$ cat config.mk
export PLATFORM = ihp-sg13g2
export DESIGN_NAME = boot_loader_flat
export DESIGN_NICKNAME = d
export VERILOG_FILES = /design/src/rtl/boot_loader_pkg.sv /design/src/rtl/boot_loader_if.sv /design/src/rtl/boot_loader_byte_assembler.sv /design/src/rtl/boot_loader.sv /design/src/flat_wrapper.sv
export SDC_FILE = /design/constraint.sdc
export NUM_CORES = 1
export LEC_CHECK = 0
export BUFFER_PORTS_ARGS = -buffer_cell sg13g2_buf_2
export CORE_ASPECT_RATIO = 0.5
export CORE_MARGIN = 24
export CORE_UTILIZATION = 59
export DETAILED_ROUTE_END_ITERATION = 10
export GPL_TIMING_DRIVEN = 0
export PLACE_DENSITY = 0.84
export SYNTH_ARGS = -nofsm -noshare
export SYNTH_HDL_FRONTEND = slang
export SYNTH_SLANG_ARGS = --single-unit
$ cat constraint.sdc
create_clock -name clk -period 5.14 [get_ports clk]
set_clock_uncertainty 0.2 [all_clocks]
set_input_delay 0.257 -clock clk [delete_from_list [all_inputs] [get_ports clk]]
set_output_delay 0.257 -clock clk [all_outputs]
set_load 0.01 [all_outputs]
$ cat src/rtl/boot_loader_pkg.sv
// boot_loader_pkg: shared state encoding and default geometry for the boot loader
package boot_loader_pkg;
  typedef enum logic [2:0] {HDR, LOAD, WRITE, DONE, ERR} boot_state_t;
  localparam logic [31:0] DEF_BASE_ADDR = 32'h0000_0000;
  localparam int DEF_MAX_WORDS = 1024;
endpackage

$ cat src/rtl/boot_loader_if.sv
// boot_loader_if: byte stream handshake plus core-side and memory-side ports
interface boot_loader_if;
  logic [7:0] rx_data;
  logic rx_valid;
  logic rx_ready;
  logic [31:0] core_adr;
  logic core_we;
  logic [31:0] core_wd;
  logic [31:0] mem_adr;
  logic mem_we;
  logic [31:0] mem_wd;
  modport master (
    output rx_data, rx_valid, core_adr, core_we, core_wd,
    input rx_ready, mem_adr, mem_we, mem_wd
  );
  modport slave (
    input rx_data, rx_valid, core_adr, core_we, core_wd,
    output rx_ready, mem_adr, mem_we, mem_wd
  );
endinterface

$ cat src/rtl/boot_loader_byte_assembler.sv
// boot_loader_byte_assembler: packs four accepted bytes little-endian into a word
module boot_loader_byte_assembler (
  input  logic clk,
  input  logic rst,
  input  logic [7:0] byte_i,
  input  logic valid_i,
  output logic [31:0] word_o,
  output logic word_valid_o
);
  logic [1:0] cnt_q, cnt_d;
  logic [31:0] sh_q, sh_d;
  // new bytes enter at the top so the first byte ends up in bits [7:0]
  always_comb begin
    sh_d = valid_i ? {byte_i, sh_q[31:8]} : sh_q;
    cnt_d = valid_i ? cnt_q + 2'd1 : cnt_q;
  end
  assign word_o = sh_d;
  assign word_valid_o = valid_i && cnt_q == 2'd3;
  // byte counter and shift register; the counter wraps on the word boundary
  always_ff @(posedge clk) begin
    if (rst) begin
      cnt_q <= '0;
      sh_q <= '0;
    end else begin
      cnt_q <= cnt_d;
      sh_q <= sh_d;
    end
  end
endmodule

$ cat src/rtl/boot_loader.sv
// boot_loader: loads a length-prefixed byte image into memory, then hands the port to the core
module boot_loader import boot_loader_pkg::*; #(
  parameter logic [31:0] BASE_ADDR = DEF_BASE_ADDR,
  parameter int MAX_WORDS = DEF_MAX_WORDS
) (
  input  logic clk,
  input  logic rst,
  boot_loader_if.slave bus,
  output logic core_rst,
  output logic boot_done,
  output logic boot_err
);
  boot_state_t state_q;
  logic [31:0] idx_q, n_q, wd_q, word;
  logic accept, word_valid;
  assign bus.rx_ready = (state_q == HDR || state_q == LOAD) && !rst;
  assign accept = bus.rx_valid && bus.rx_ready;
  boot_loader_byte_assembler u_asm (
    .clk(clk),
    .rst(rst),
    .byte_i(bus.rx_data),
    .valid_i(accept),
    .word_o(word),
    .word_valid_o(word_valid)
  );
  // load sequencer: header, then alternating word collection and memory write
  always_ff @(posedge clk) begin
    if (rst) begin
      state_q <= HDR;
      idx_q <= '0;
      n_q <= '0;
      wd_q <= '0;
    end else begin
      case (state_q)
        HDR: if (word_valid) begin
          n_q <= word;
          state_q <= word == '0 ? DONE : word > 32'(MAX_WORDS) ? ERR : LOAD;
        end
        LOAD: if (word_valid) begin
          wd_q <= word;
          state_q <= WRITE;
        end
        WRITE: if (idx_q == n_q - 32'd1) state_q <= DONE;
        else begin
          idx_q <= idx_q + 32'd1;
          state_q <= LOAD;
        end
        default: ;
      endcase
    end
  end
  assign bus.mem_we = state_q == WRITE || (state_q == DONE && bus.core_we);
  assign bus.mem_adr = state_q == DONE ? bus.core_adr : state_q == WRITE ? BASE_ADDR + (idx_q << 2) : BASE_ADDR;
  assign bus.mem_wd = state_q == DONE ? bus.core_wd : state_q == WRITE ? wd_q : '0;
  assign core_rst = state_q != DONE;
  assign boot_done = state_q == DONE;
  assign boot_err = state_q == ERR;
endmodule

$ cat src/flat_wrapper.sv
// flat-port wrapper written by rule: the top's interface ports become plain ports
module boot_loader_flat import boot_loader_pkg::*;
#(
  parameter logic [31:0] BASE_ADDR = DEF_BASE_ADDR,
  parameter int MAX_WORDS = DEF_MAX_WORDS
)
  (clk, rst, core_rst, boot_done, boot_err, bus_rx_data, bus_rx_valid, bus_core_adr, bus_core_we, bus_core_wd, bus_rx_ready, bus_mem_adr, bus_mem_we, bus_mem_wd);
  boot_loader_if bus_i ();
  input  logic clk;
  input  logic rst;
  output logic core_rst;
  output logic boot_done;
  output logic boot_err;
  input wire logic [$bits(bus_i.rx_data)-1:0] bus_rx_data;
  input wire logic [$bits(bus_i.rx_valid)-1:0] bus_rx_valid;
  input wire logic [$bits(bus_i.core_adr)-1:0] bus_core_adr;
  input wire logic [$bits(bus_i.core_we)-1:0] bus_core_we;
  input wire logic [$bits(bus_i.core_wd)-1:0] bus_core_wd;
  output wire logic [$bits(bus_i.rx_ready)-1:0] bus_rx_ready;
  output wire logic [$bits(bus_i.mem_adr)-1:0] bus_mem_adr;
  output wire logic [$bits(bus_i.mem_we)-1:0] bus_mem_we;
  output wire logic [$bits(bus_i.mem_wd)-1:0] bus_mem_wd;
  assign bus_i.rx_data = bus_rx_data;
  assign bus_i.rx_valid = bus_rx_valid;
  assign bus_i.core_adr = bus_core_adr;
  assign bus_i.core_we = bus_core_we;
  assign bus_i.core_wd = bus_core_wd;
  assign bus_rx_ready = bus_i.rx_ready;
  assign bus_mem_adr = bus_i.mem_adr;
  assign bus_mem_we = bus_i.mem_we;
  assign bus_mem_wd = bus_i.mem_wd;
  boot_loader #(.BASE_ADDR(BASE_ADDR), .MAX_WORDS(MAX_WORDS)) u_core (.clk(clk), .rst(rst), .bus(bus_i), .core_rst(core_rst), .boot_done(boot_done), .boot_err(boot_err));
endmodule
After elaboration in Yosys (flattened, before gate mapping)

Index checks and enable logic that the tools add are counted.

Flip-flop bits (word level): 133
Input bits: 76

Add/subtract/negate cells: 3
Magnitude comparators: 1
Eq/ne operators: 9
Muxes and demuxes: 11
Bitwise logic cells: 1
Reduce and logical (&&, ||, !) cells: 14

Operators by type and width:

| kind                                                             | number |
|---|---|
| two-way mux 32 bit                                               | 5 |
| adder 32 x 1 -> 32 bit (second input constant)                   | 1 |
| equality test 32 bit                                             | 1 |
| greater-than comparator 32 x 11 -> 1 bit (second input constant) | 1 |
| zero test 32 bit                                                 | 1 |
| subtractor 32 x 1 -> 32 bit (second input constant)              | 1 |
| two-way mux 3 bit                                                | 4 |
| case mux 3 bit (3 select lines)                                  | 1 |
| equality test 3 x 2 -> 1 bit (second input constant)             | 2 |
| AND reduction 2 bit                                              | 3 |
| logical AND 1 bit                                                | 4 |
| != test 2 bit (second input constant)                            | 2 |
| equality test 3 x 1 -> 1 bit (second input constant)             | 1 |
| equality test 3 bit (second input constant)                      | 1 |
| zero test 3 bit                                                  | 1 |
| != test 3 x 2 -> 1 bit (second input constant)                   | 1 |
| AND reduction 3 bit                                              | 1 |
| nonzero test 3 bit                                               | 1 |
| adder 2 x 1 -> 2 bit (second input constant)                     | 1 |
| equality test 2 bit (second input constant)                      | 1 |
| logical OR 1 bit                                                 | 2 |
| two-way mux 2 bit                                                | 1 |
| zero test 1 bit                                                  | 1 |
| inverter 1 bit                                                   | 1 |

Logic depth before layout (Yosys ltp)

Gate-level depths: netlist of the first run.

Word-level depth: 10
Mapped depth: 14

Modules after synthesis

From an unflattened synthesis of the first run, not the netlist that was laid out.

Cells, all modules: 1020
Area total of the unflattened synthesis: 15441.7 µm²

By module, submodules not included:

| module                     | instances | cells each | area an instance (µm²) | sequential area each (µm²) |
|---|---|---|---|---|
| boot_loader                | 1         | 906        | 12555.0                | 4849.9 |
| boot_loader_byte_assembler | 1         | 114        | 2886.7                 | 1665.6 |

Worst setup path before layout of the first run

Ideal clock, no wire load.

Path kind: register to register
Start point: register u_core.n_q[0]
End point: register u_core.idx_q[18]
Library setup time: 0.122 ns
Arrival time: 1.957 ns
Required time: 4.818 ns
Setup slack: 2.861 ns
Cell stages (with the launch flop): 14
Clock period less this slack: 2.279 ns
Path through: dfrbpq_1 -> buf_8 -> nor4_2 -> and4_1 -> buf_8 -> and3_1 -> buf_1 -> mux2_1 -> nand4_1 -> nand3_1 -> and2_1 -> buf_8 -> nor4_1 -> mux2_1

Word-level cells in the longest chain between the ends: 4

RTL lines:

| what                                 | line              | source |
|---|---|---|
| start: declaration                   | boot_loader.sv:14 | `logic [31:0] idx_q, n_q, wd_q, word;` |
| start signal: assignment             | boot_loader.sv:36 | `n_q <= word;` |
| subtractor 32 x 1 -> 32 bit          | boot_loader.sv:43 | `WRITE: if (idx_q == n_q - 32'd1) state_q <= DONE;` |
| equality test 32 bit                 | boot_loader.sv:43 |  |
| inverter 1 bit (no source line)      | n/a               |  |
| AND reduction 2 bit (no source line) | n/a               |  |
| end signal: assignment               | boot_loader.sv:45 | `idx_q <= idx_q + 32'd1;` |
| end: declaration                     | boot_loader.sv:14 |  |

Every way passes these cells.
A chain may end at the register's enable or synchronous reset.

Worst setup path in the final report of the first run

Start point: register u_core.state_q[1]
End point: output port bus_mem_adr[3]

Word-level cells in the longest chain between the ends: 3

RTL lines:

| what                         | line               | source |
|---|---|---|
| start: declaration           | boot_loader.sv:13  | `boot_state_t state_q;` |
| start signal: assignment     | boot_loader.sv:37  | `state_q <= word == '0 ? DONE : word > 32'(MAX_WORDS) ? ERR : LOAD;` |
| equality test 3 x 2 -> 1 bit | boot_loader.sv:53  | `assign bus.mem_adr = state_q == DONE ? bus.core_adr : state_q == WRITE ? BASE_ADDR + (idx_q << 2) : BASE_ADDR;` |
| two-way mux 32 bit           | boot_loader.sv:53  |  |
| two-way mux 32 bit *         | boot_loader.sv:53  |  |
| end: declaration             | flat_wrapper.sv:20 | `output wire logic [$bits(bus_i.mem_adr)-1:0] bus_mem_adr;` |

Every way passes the cells marked *; elsewhere a longest branch is shown, timed or not.

==> results of run 1 <==
## layout make-up
cell class	count	area [µm²]
multi-input cells	684	7030
fillers	967	5500
inverters	86	468
repair buffers	200	1730
clock buffers	49	1500
clock inverters	5	27.2
flip-flops and latches	133	6520
plain buffers	101	942
tie cells	133	965
## flip-flops by register name (all words and copies together) (netlist names)
| signal | flops |
|---|---|
| u_core.idx_q | 32 |
| u_core.n_q | 32 |
| u_core.u_asm.sh_q | 32 |
| u_core.wd_q | 32 |
| u_core.state_q | 3 |
| u_core.u_asm.cnt_q | 2 |
## power groups by stage
| stage | Sequential, mW | Clock (mW) | Combinational, mW |
|---|---|---|---|
| 5_1_grt | 1.41 | 1.38 | 0.108 |
| 3_3_place_gp | 1.42 | 0 | 0.0845 |
| 4_1_cts | 1.41 | 1.32 | 0.0937 |
| 3_5_place_dp | 1.42 | 0 | 0.0918 |
| 6_report | 1.41 | 1.32 | 0.0999 |
| 2_1_floorplan | 1.42 | 0 | 0.0535 |
## worst paths after layout
check / endpoint / slack, ps / cells after the start / startpoint
max reg2reg: u_core.idx_q[15]$_SDFFE_PP0P_ / 2170 / 15 / u_core.n_q[4]$_SDFFE_PP0P_
min reg2reg: u_core.wd_q[28]$_SDFFE_PP0P_ / 120 / 2 / u_core.wd_q[28]$_SDFFE_PP0P_
max: bus_mem_adr[3] / 2170 / 11 / u_core.state_q[1]$_SDFFE_PP0P_
min: u_core.u_asm.sh_q[30]$_SDFF_PP0_ / 20 / 3 / bus_rx_data[6]
## metrics by stage
stage                     power, mW  instance area [µm²]  hold WS (ps)
final                          2.84                19200          20.9
after global routing           2.90                19200          7.15
after CTS                      2.82                19100         0.669
after detailed placement       1.52                17600           106
after global placement         1.51                17200           102
after floorplan                1.48                15900          84.2
## logic make-up (layout without fill, tap and decap cells)
family / count (synthesis) / in the layout / synth area share
and+or+nand+nor: 473 / 473 / 0.284
buffers and inverters: 187 / 441 / 0.0942
DFF: 133 / 133 / 0.436
AOI/OAI and AO/OA: 123 / 123 / 0.0860
muxes: 58 / 58 / 0.0703
xor gates and xnor gates: 30 / 30 / 0.0291
other: 1 / 133 / 0.000485
## cell usage in the layout, fill, tap and decap left out, types with 4 or more instances in the layout
master    instances
a21o_1            4
a21oi_1          28
a221oi_1          5
a22oi_1          63
and2_1           16
and3_1            9
and4_1            4
buf_1           135
buf_16           18
buf_2           154
buf_8            39
dfrbpq_1        133
inv_1            91
mux2_1           58
nand2_1          17
nand2b_1         11
nand3_1          24
nand3b_1          9
nand4_1          19
nor2_1          172
nor2b_1          52
nor3_1           84
nor4_1           28
nor4_2            4
o21ai_1          20
or2_1             5
or3_1            11
tiehi           133
xnor2_1          14
xor2_1           16
## worst max-delay path: cells and delay by family, from the launching register on
family / cells / cell delay, ps
buffers and inverters: 8 / 1370
AND/OR/NAND/NOR: 2 / 450
flip-flops: 1 / 200
AO/OA/AOI/OAI: 1 / 110
## layer usage
layer / vias to the layer above / global-route usage / part of all wire
Metal5: - / 0 / 0.0011
Metal4: 15 / 0.00816 / 0.076
Metal1: 4149 / - / -
Metal3: 426 / 0.183 / 0.42
Metal2: 3835 / 0.296 / 0.50
==> results by group, run 1 <==
Detailed routing
  • Wire length on Metal4: roughly 3000 µm
  • Antenna-violating nets left: 0
  • DRT Metal2 WL: 19700 µm
  • WL per Instance: about 28 µm
  • Routed Metal3 length: 16500 µm
  • Drt initial violations: 637
  • First-pass DRT Iterations: 5
  • Vias: 8425
  • DRC: 0
  • WL final: just under 40000 µm
  • Vias per inst: approximately 6

Layout
  • Ant diodes: 0
  • Fin util: 0.777
  • Final net count: around 1500
  • Area growth syn-to-layout: 28.2%
  • Share of post-route cells with drive strength above 1: 0.162
  • Finished Layout Cells: 1391

Logic synthesis
  • FF+latch count, synth: roughly 130
  • Warning count from the yosys run: 1
  • Top_reg_cell synth: dfrbpq_1
  • Syn avg cell area: 14.9 µm²
  • Synth cell count leaders: 172 x nor2_1, 133 x dfrbpq_1, 86 x inv_1, 84 x nor3_1, 80 x buf_1
  • Top cells by area, synth: dfrbpq_1 44%, nor2_1 8.3%, mux2_1 7.0%, nor3_1 5.1%, a22oi_1 4.6%
  • Mapped Cells: about 1000
  • Top-area cell type share of the netlist area: 0.436
  • Post-Syn Area: approximately 15000 µm²
  • Top-count cell post-synth: nor2_1
  • Synth area leader: dfrbpq_1
  • Post-synthesis cell type count: 37
  • Sequential area share after synthesis: 0.436

Setup path
  • Crit path max-delay cell type: buf_1
  • CP max stage delay: 300 ps
  • Worst EP required: around 4700 ps
  • Worst setup path category: reg2out
  • Crit end category: output port
  • Critical-path cell list: nor2b_1 -> and2_1 -> buf_1 -> buf_1 -> buf_1 -> buf_1 -> buf_1 -> buf_1 -> a22oi_1 -> inv_1 -> buf_2
  • CP max FO: 8
  • CP Data Arrival Time: approximately 2500 ps
  • Worst setup SP type: flip-flop
  • Crit path top cell by count: buf_1

Power
  • Peak VDD IR: about 2.4 mV
  • NetSw: about 0.46 mW
  • Sw frac: 0.162
  • Clk pwr share: 0.466
  • Reg power frac: 0.498
  • Int Pwr: between 2 and 2.5 mW
  • P_leak: slightly below 500 nW
  • Combinational share of power: 0.035
  • Power per standard cell area: between 100 and 150 nW/µm²

STA
  • Setup ws final: approximately 2200 ps
  • Final setup TNS: 0 ps
  • Hold Fails Final Rpt: 0
  • Max-fanout violation count: 1
  • Final-report setup violation count: 0
  • Worst slew margin: 0.829
  • RSZ-0062 raised after global routing: no
  • Slew @ Worst Pin: 428 ps
  • Crit path time final: 2970 ps
  • Fin crit share: 0.578
  • FMAX: between 300 and 400 MHz
  • Fin. max-slew vios: 0

Global route
  • Total gr overflow: 0
  • First-pass GRT wire length: 60700 µm
  • Initial antenna violation count: 0
  • Vias in the first global route: roughly 8500
  • Largest net degree at the start of global routing: 17
  • Gr usage total: 0.119

Placed design
  • HPWL Detailed: 30200 µm
  • Dpl ws: between 2000 and 2500 ps
  • Number of port buffers: between 100 and 150
  • # placed instances: roughly 1300
  • Routability Congestion: 0.541

Clock tree
  • Maximum clock path buffer count: 3
  • CTS resizes: 0
  • CTS Hold Bufs: 0
  • CTS Root Cell: buf_8
  • CTS Buf Count: 49
  • Setup bufs post-CTS: 0
  • CTS sink cnt: between 100 and 150
  • Clk slew on worst S/H paths: approximately 30 ps
  • Skew-Pair Late Insertion Delay: between 300 and 400 ps
  • CTS tree: built
  • Htree depth: 5

Floorplanning
  • IO Count: around 150
  • Die Ht: between 150 and 200 µm
  • Tap Count: 0
  • Die area: approximately 44000 µm²
  • Core area: ~25000 µm²
  • Row count: 29
  • Width of the die: 273 µm
  • Initial Util: 0.606

Hold path
  • Worst hold path type: in2reg

Flow run
  • Max Cap Viol: 0

Run status
  • Failing checks: fanout limit
  • Outcome: complete, but fails checks
No activity file was read; power rests on OpenSTA's default activity.
==> run 2, diff against run 1 <==
Settings changed: CORE_UTILIZATION 59 to 52, PLACE_DENSITY 0.84 to 0.78.
Clock period 5.14 ns to 2.55 ns, I/O delays scaled along.
==> results by group, run 2 (same netlist as run 1, synthesis figures left out) <==
Run status
  • Outcome: complete, but fails checks
  • Failing checks: fanout limit

Layout
  • Commonest non-fill, non-tap cell in the layout: nor2_1
  • Ant diodes: 0 (unchanged)
  • Final Instance Area: 19700 µm² (+2.6%)
  • Multi-input logic area: 7110 µm² (+1.2%)
  • Most frequent cells in the layout: 171 x nor2_1, 164 x buf_2, 133 x tiehi
  • Fin util: 0.701 (-0.0763)
  • Final net count: 1485 (+1.4%)
  • Register area: 6520 µm² (about the same)
  • Share of post-route cells with drive strength above 1: 0.181 (+0.0195)
  • Area growth syn-to-layout: 31.5%
  • Fillers: 1272 (+32%)

Global route
  • First-pass GRT wire length: 59300 µm (-2.2%)
  • Vias in the first global route: 8156 (-4.5%)
  • Largest net degree at the start of global routing: 17 (unchanged)
  • Total gr overflow: 0 (unchanged)
  • Gr usage total: 0.106 (-0.0122)
  • Initial antenna violation count: 0 (unchanged)

Clock tree
  • Maximum clock path buffer count: 3 (unchanged)
  • CTS Root Cell: buf_8
  • Clk slew on worst S/H paths: 30 ps (about the same)
  • Skew-Pair Late Insertion Delay: 370 ps (about the same)
  • CTS tree: built
  • Htree depth: 5 (unchanged)
  • CTS sink cnt: 133 (unchanged)
  • CTS Buf Count: 49 (unchanged)

STA
  • Hold Fails Final Rpt: 0 (unchanged)
  • Fin crit share: 0.971
  • Final-report setup violation count: 0 (unchanged)
  • FMAX: between 400 and 500 MHz
  • Slew @ Worst Pin: 474 ps (+45.8 ps)
  • Worst slew margin: 0.811 (-0.0183)
  • Max-fanout violation count: 1 (unchanged)
  • Crit path time final: between 2000 and 2500 ps
  • Setup ws final: 74.3 ps (-2090 ps)
  • Fin. max-slew vios: 0 (unchanged)
  • RSZ-0062 raised after global routing: yes
  • Final setup TNS: 0 ps (unchanged)

Setup path
  • Worst setup SP type: flip-flop
  • R2R Setup Slk: 70 ps (-2090 ps)
  • Worst setup path category: reg2reg
  • FF-to-FF Start: u_core.n_q[0]$_SDFFE_PP0P_
  • Start point of the critical path: u_core.n_q[0]$_SDFFE_PP0P_
  • Cells on worst reg2reg path: 16 (+1)
  • Worst EP required: 2600 ps (-2080 ps)
  • Critical Path End: u_core.idx_q[22]$_SDFFE_PP0P_
  • CP Data Arrival Time: 2520 ps (about the same)
  • Crit end category: flip-flop
  • Worst r2r dst: u_core.idx_q[22]$_SDFFE_PP0P_
  • CP max FO: 6 (-2)

Placed design
  • Number of port buffers: 143 (unchanged)
  • Placed Area: 17600 µm² (about the same)
  • Routability Congestion: 0.509 (-5.9%)
  • Dpl ws: -451 ps (-2620 ps)
  • HPWL Detailed: 30500 µm (+1.0%)

Floorplanning
  • Tap Count: 0 (unchanged)
  • Width of the die: 288 µm (+5.4%)
  • Die area: 48300 µm² (+10%)
  • Row count: 31 (+6.9%)
  • Initial Util: 0.533 (-0.0732)
  • Core area: 28100 µm² (+14%)
  • Die Ht: 168 µm (+4.6%)
  • IO Count: 145 (unchanged)

Power
  • Peak VDD IR: 7.73 mV (+220%)
  • P_leak: 671 nW (+37%)
  • Sw frac: 0.164 (+0.00202)
  • Combinational share of power: 0.037 (+0.002)
  • Reg power frac: 0.496 (-0.002)
  • Power per standard cell area: 292 nW/µm² (+97%)
  • Clk pwr share: 0.467 (about the same)
  • Design Power: 5.74 mW (+100%)
  • NetSw: 0.943 mW (+100%)
  • Int Pwr: 4.80 mW (+100%)

Detailed routing
  • Antenna-violating nets left: 0 (unchanged)
  • Vias: 8382 (-0.51%)
  • WL per Instance: 28.1 µm (-0.44%)
  • WL final: 39700 µm (+1.1%)
  • Vias per inst: 5.94 (-2.0%)
  • Drt initial violations: 643 (+0.94%)
  • DRC: 0 (unchanged)
  • First-pass DRT Iterations: 5 (unchanged)

Hold path
  • Worst hold path type: in2reg

Flow run
  • Max Cap Viol: 0 (unchanged)
## run 2: layout make-up
class / count / share of cell area
buffer: 96 / 0.0467
clock buffer: 49 / 0.0765
clock inverter: 5 / 0.00138
inverter: 86 / 0.0238
multi-input combinational: 684 / 0.361
sequential: 133 / 0.331
tie: 133 / 0.0491
timing repair buffer: 226 / 0.110
## run 2: layer usage
layer | wire [µm] | vias to the layer above | GRT usage
Metal1 | - | 4182 | -
Metal2 | 20500 | 3755 | 0.270
Metal3 | 16200 | 434 | 0.159
Metal4 | 2890 | 11 | 0.00843
Metal5 | 99 | - | 0
## run 2: worst max-delay path, cell delays in order (launching register included)
cell and delay (ps):
dfrbpq_2 180, buf_8 80, nor4_2 160, buf_2 120
and4_1 180, buf_8 90, buf_1 90, and3_2 170
mux2_1 180, nand3_1 50, nand3_1 150, and2_1 140
buf_8 100, buf_2 80, buf_2 70, nor3_1 130
mux2_1 190
## run 2: stage by stage
step | hold WS, ps | instances
final | 92.0 | 1412
after global routing | 84.5 | 1412
after CTS | 60.6 | 1414
after detailed placement | 105 | 1335
after global placement | 102 | 1280
after floorplan | 84.2 | 1137
## run 2: how the worst min path moves through the flow
stage,startpoint,to,slack (ps),cells past startpoint
finish,bus_rx_valid,u_core.u_asm.sh_q[27]$_SDFF_PP0_,90,5
global route,bus_rx_valid,u_core.u_asm.sh_q[27]$_SDFF_PP0_,80,5
CTS,bus_rx_valid,u_core.u_asm.sh_q[10]$_SDFF_PP0_,60,6
detailed placement,u_core.wd_q[3]$_SDFFE_PP0P_,u_core.wd_q[3]$_SDFFE_PP0P_,110,2
global placement,u_core.wd_q[19]$_SDFFE_PP0P_,u_core.wd_q[19]$_SDFFE_PP0P_,100,2
floorplan,u_core.wd_q[10]$_SDFFE_PP0P_,u_core.wd_q[10]$_SDFFE_PP0P_,80,2
## run 2: power by group through the flow
stage	registers [mW]	logic, mW	clock network, mW
detailed placement	2.87	0.185	0
CTS	2.85	0.199	2.67
floorplan	2.87	0.108	0
finish	2.85	0.210	2.68
global placement	2.87	0.171	0
global route	2.85	0.227	2.79
## run 2: repair_timing
action                                  4_1_cts  5_1_grt
resized for setup                            22       24
endpoints found under the setup margin       90       84
gates cloned                                  0        0
pin swaps                                     6       14
endpoints found under the hold margin        26        0
setup buffers                                16        8
hold buffers                                  9        0
==> run 3, diff against run 2 <==
Settings changed: CAP_MARGIN from default to 5, CORE_UTILIZATION 52 to 51, HOLD_SLACK_MARGIN from default to 0.03, PLACE_DENSITY 0.78 to 0.77.
==> results by group, run 3 (same netlist as run 1, synthesis figures left out) <==
Floorplanning
  • IO Count: 145 (unchanged)
  • Tap Count: 0 (unchanged)
  • Core area: 28300 µm² (+1.0%)
  • Row count: 31 (unchanged)
  • Die area: 49100 µm² (+1.5%)
  • Initial Util: 0.528 (-0.00529)
  • Width of the die: 290 µm (+0.81%)
  • Die Ht: 169 µm (+0.70%)

STA
  • Setup ws final: -32.6 ps (-107 ps)
  • Final setup TNS: -104 ps (-104 ps)
  • Final-report setup violation count: 9 (+9)
  • FMAX: 387 MHz (-4.1%)
  • Slew @ Worst Pin: 306 ps (-168 ps)
  • Crit path time final: 2580 ps (+107 ps)
  • WHS: 82.6 ps (-9.42 ps)
  • RSZ-0062 raised after global routing: yes
  • Max-fanout violation count: 1 (unchanged)
  • Hold Fails Final Rpt: 0 (unchanged)
  • Worst slew margin: 0.878 (+0.0670)
  • Fin. max-slew vios: 0 (unchanged)
  • Fin crit share: 1.01 (+0.0419)

Setup path
  • CP Data Arrival Time: 2610 ps (+90 ps)
  • Start point of the critical path: u_core.n_q[1]$_SDFFE_PP0P_
  • Cells on worst reg2reg path: 18 (+2)
  • Worst r2r dst: u_core.idx_q[10]$_SDFFE_PP0P_
  • R2R Setup Slk: -30 ps (-110 ps)
  • Worst setup SP type: flip-flop
  • Worst setup path category: reg2reg
  • Worst EP required: 2580 ps (-20 ps)
  • FF-to-FF Start: u_core.n_q[1]$_SDFFE_PP0P_
  • Crit end category: flip-flop
  • Critical Path End: u_core.idx_q[10]$_SDFFE_PP0P_
  • CP max FO: 8 (+2)

Clock tree
  • CTS Buf Count: 49 (unchanged)
  • CTS tree: built
  • Skew-Pair Late Insertion Delay: 370 ps (about the same)
  • CTS sink cnt: 133 (unchanged)
  • Htree depth: 5 (unchanged)
  • CTS Root Cell: buf_8
  • Maximum clock path buffer count: 3 (unchanged)
  • Clk slew on worst S/H paths: 30 ps (about the same)

Detailed routing
  • DRC: 0 (unchanged)
  • Drt initial violations: 693 (+7.8%)
  • Vias: 8752 (+4.4%)
  • Vias per inst: 6.05 (+2.0%)
  • First-pass DRT Iterations: 5 (unchanged)
  • Antenna-violating nets left: 0 (unchanged)
  • WL final: 41000 µm (+3.3%)
  • WL per Instance: 28.3 µm (+0.83%)

Global route
  • Metal3 GRT Util: 0.157 (-0.00228)
  • Vias in the first global route: 8280 (+1.5%)
  • Routing usage on Metal4: 0.00825 (-0.000176)
  • First-pass GRT wire length: 59800 µm (+0.87%)
  • Gr busiest metal: Metal2
  • Largest net degree at the start of global routing: 17 (unchanged)
  • Initial antenna violation count: 0 (unchanged)
  • Gr usage total: 0.105 (-0.00105)
  • Total gr overflow: 0 (unchanged)
  • Global routing usage on Metal2: 0.270 (about the same)

Placed design
  • Number of port buffers: 143 (unchanged)
  • HPWL Detailed: 30500 µm (about the same)
  • Routability Congestion: 0.516 (+1.5%)

Layout
  • Area growth syn-to-layout: 33.4%
  • Commonest non-fill, non-tap cell in the layout: nor2_1
  • Multi-input logic area: 7130 µm² (+0.26%)
  • Register area: 6520 µm² (about the same)
  • Ant diodes: 0 (unchanged)
  • Final net count: 1519 (+2.3%)
  • Most frequent cells in the layout: 171 x nor2_1, 164 x buf_1, 164 x buf_2
  • Fin util: 0.704 (+0.00329)
  • Share of post-route cells with drive strength above 1: 0.179 (-0.00219)
  • Fillers: 1289 (+1.3%)

Run status
  • Failing checks: fanout limit, setup timing
  • Outcome: complete, but fails checks

Power
  • P_leak: 670 nW (-0.20%)
  • Power per standard cell area: 287 nW/µm² (-1.8%)
  • Peak VDD IR: 4.49 mV (-42%)

Flow run
  • Max Cap Viol: 0 (unchanged)

Hold path
  • Worst hold path type: in2reg
run 3: where the power goes:
group	total, mW	switching, mW	internal, mW
logic	0.213	0.119	0.0942
clock network	2.66	0.798	1.86
registers	2.85	0.00809	2.84
total	5.72	0.924	4.80
run 3: timing repair:
action	4_1_cts	5_1_grt
setup endpoints to repair	87	95
endpoints found under the hold margin	26	0
pin swaps	5	17
resized for setup	21	30
setup buffers	12	45
hold buffers	9	0
run 3: worst max-delay path: stages (launching register included):
cell	delay, ps
dfrbpq_1	200
buf_8	90
nor4_2	160
buf_2	130
and4_1	170
buf_8	90
buf_16	70
buf_16	60
buf_1	80
nand4_1	130
mux2_1	160
nor4_1	150
and4_2	240
and2_1	120
buf_8	90
buf_16	70
buf_16	70
o21ai_1	70
a21oi_1	90
run 3: final cells by class:
type	count	share of cell area
plain buffers	96	0.0457
multi-input cells	684	0.357
inverters	86	0.0235
repair buffers	260	0.122
flip-flops and latches	133	0.326
tie cells	133	0.0484
clock inverters	5	0.00136
clock buffers	49	0.0754
run 3: through the flow:
step           instances  setup WS, ps  power [mW]  area (µm²)
2_1_floorplan       1137           271        2.98       15900
3_3_place_gp        1280         -27.4        3.04       17200
3_5_place_dp        1335          -494        3.06       17600
4_1_cts             1410          16.0        5.71       19500
5_1_grt             1446          -182        5.86       20000
6_report            1446         -32.6        5.72       20000
run 3: metal layers:
layer / part of all wire / wire [µm]
Metal3: 0.41 / 16900
Metal5: 0.0020 / 80
Metal4: 0.070 / 2870
Metal2: 0.52 / 21200
run 3: worst min path at each step:
stage / endpoint / slack [ps] / depth (start not counted) / startpoint
after floorplan: u_core.wd_q[10]$_SDFFE_PP0P_ / 80 / 2 / u_core.wd_q[10]$_SDFFE_PP0P_
after global placement: u_core.wd_q[19]$_SDFFE_PP0P_ / 100 / 2 / u_core.wd_q[19]$_SDFFE_PP0P_
after detailed placement: u_core.wd_q[12]$_SDFFE_PP0P_ / 110 / 2 / u_core.wd_q[12]$_SDFFE_PP0P_
after CTS: u_core.u_asm.sh_q[27]$_SDFF_PP0_ / 40 / 5 / bus_rx_valid
after global routing: u_core.u_asm.sh_q[27]$_SDFF_PP0_ / 60 / 5 / bus_rx_valid
final: u_core.u_asm.sh_q[27]$_SDFF_PP0_ / 80 / 5 / bus_rx_valid
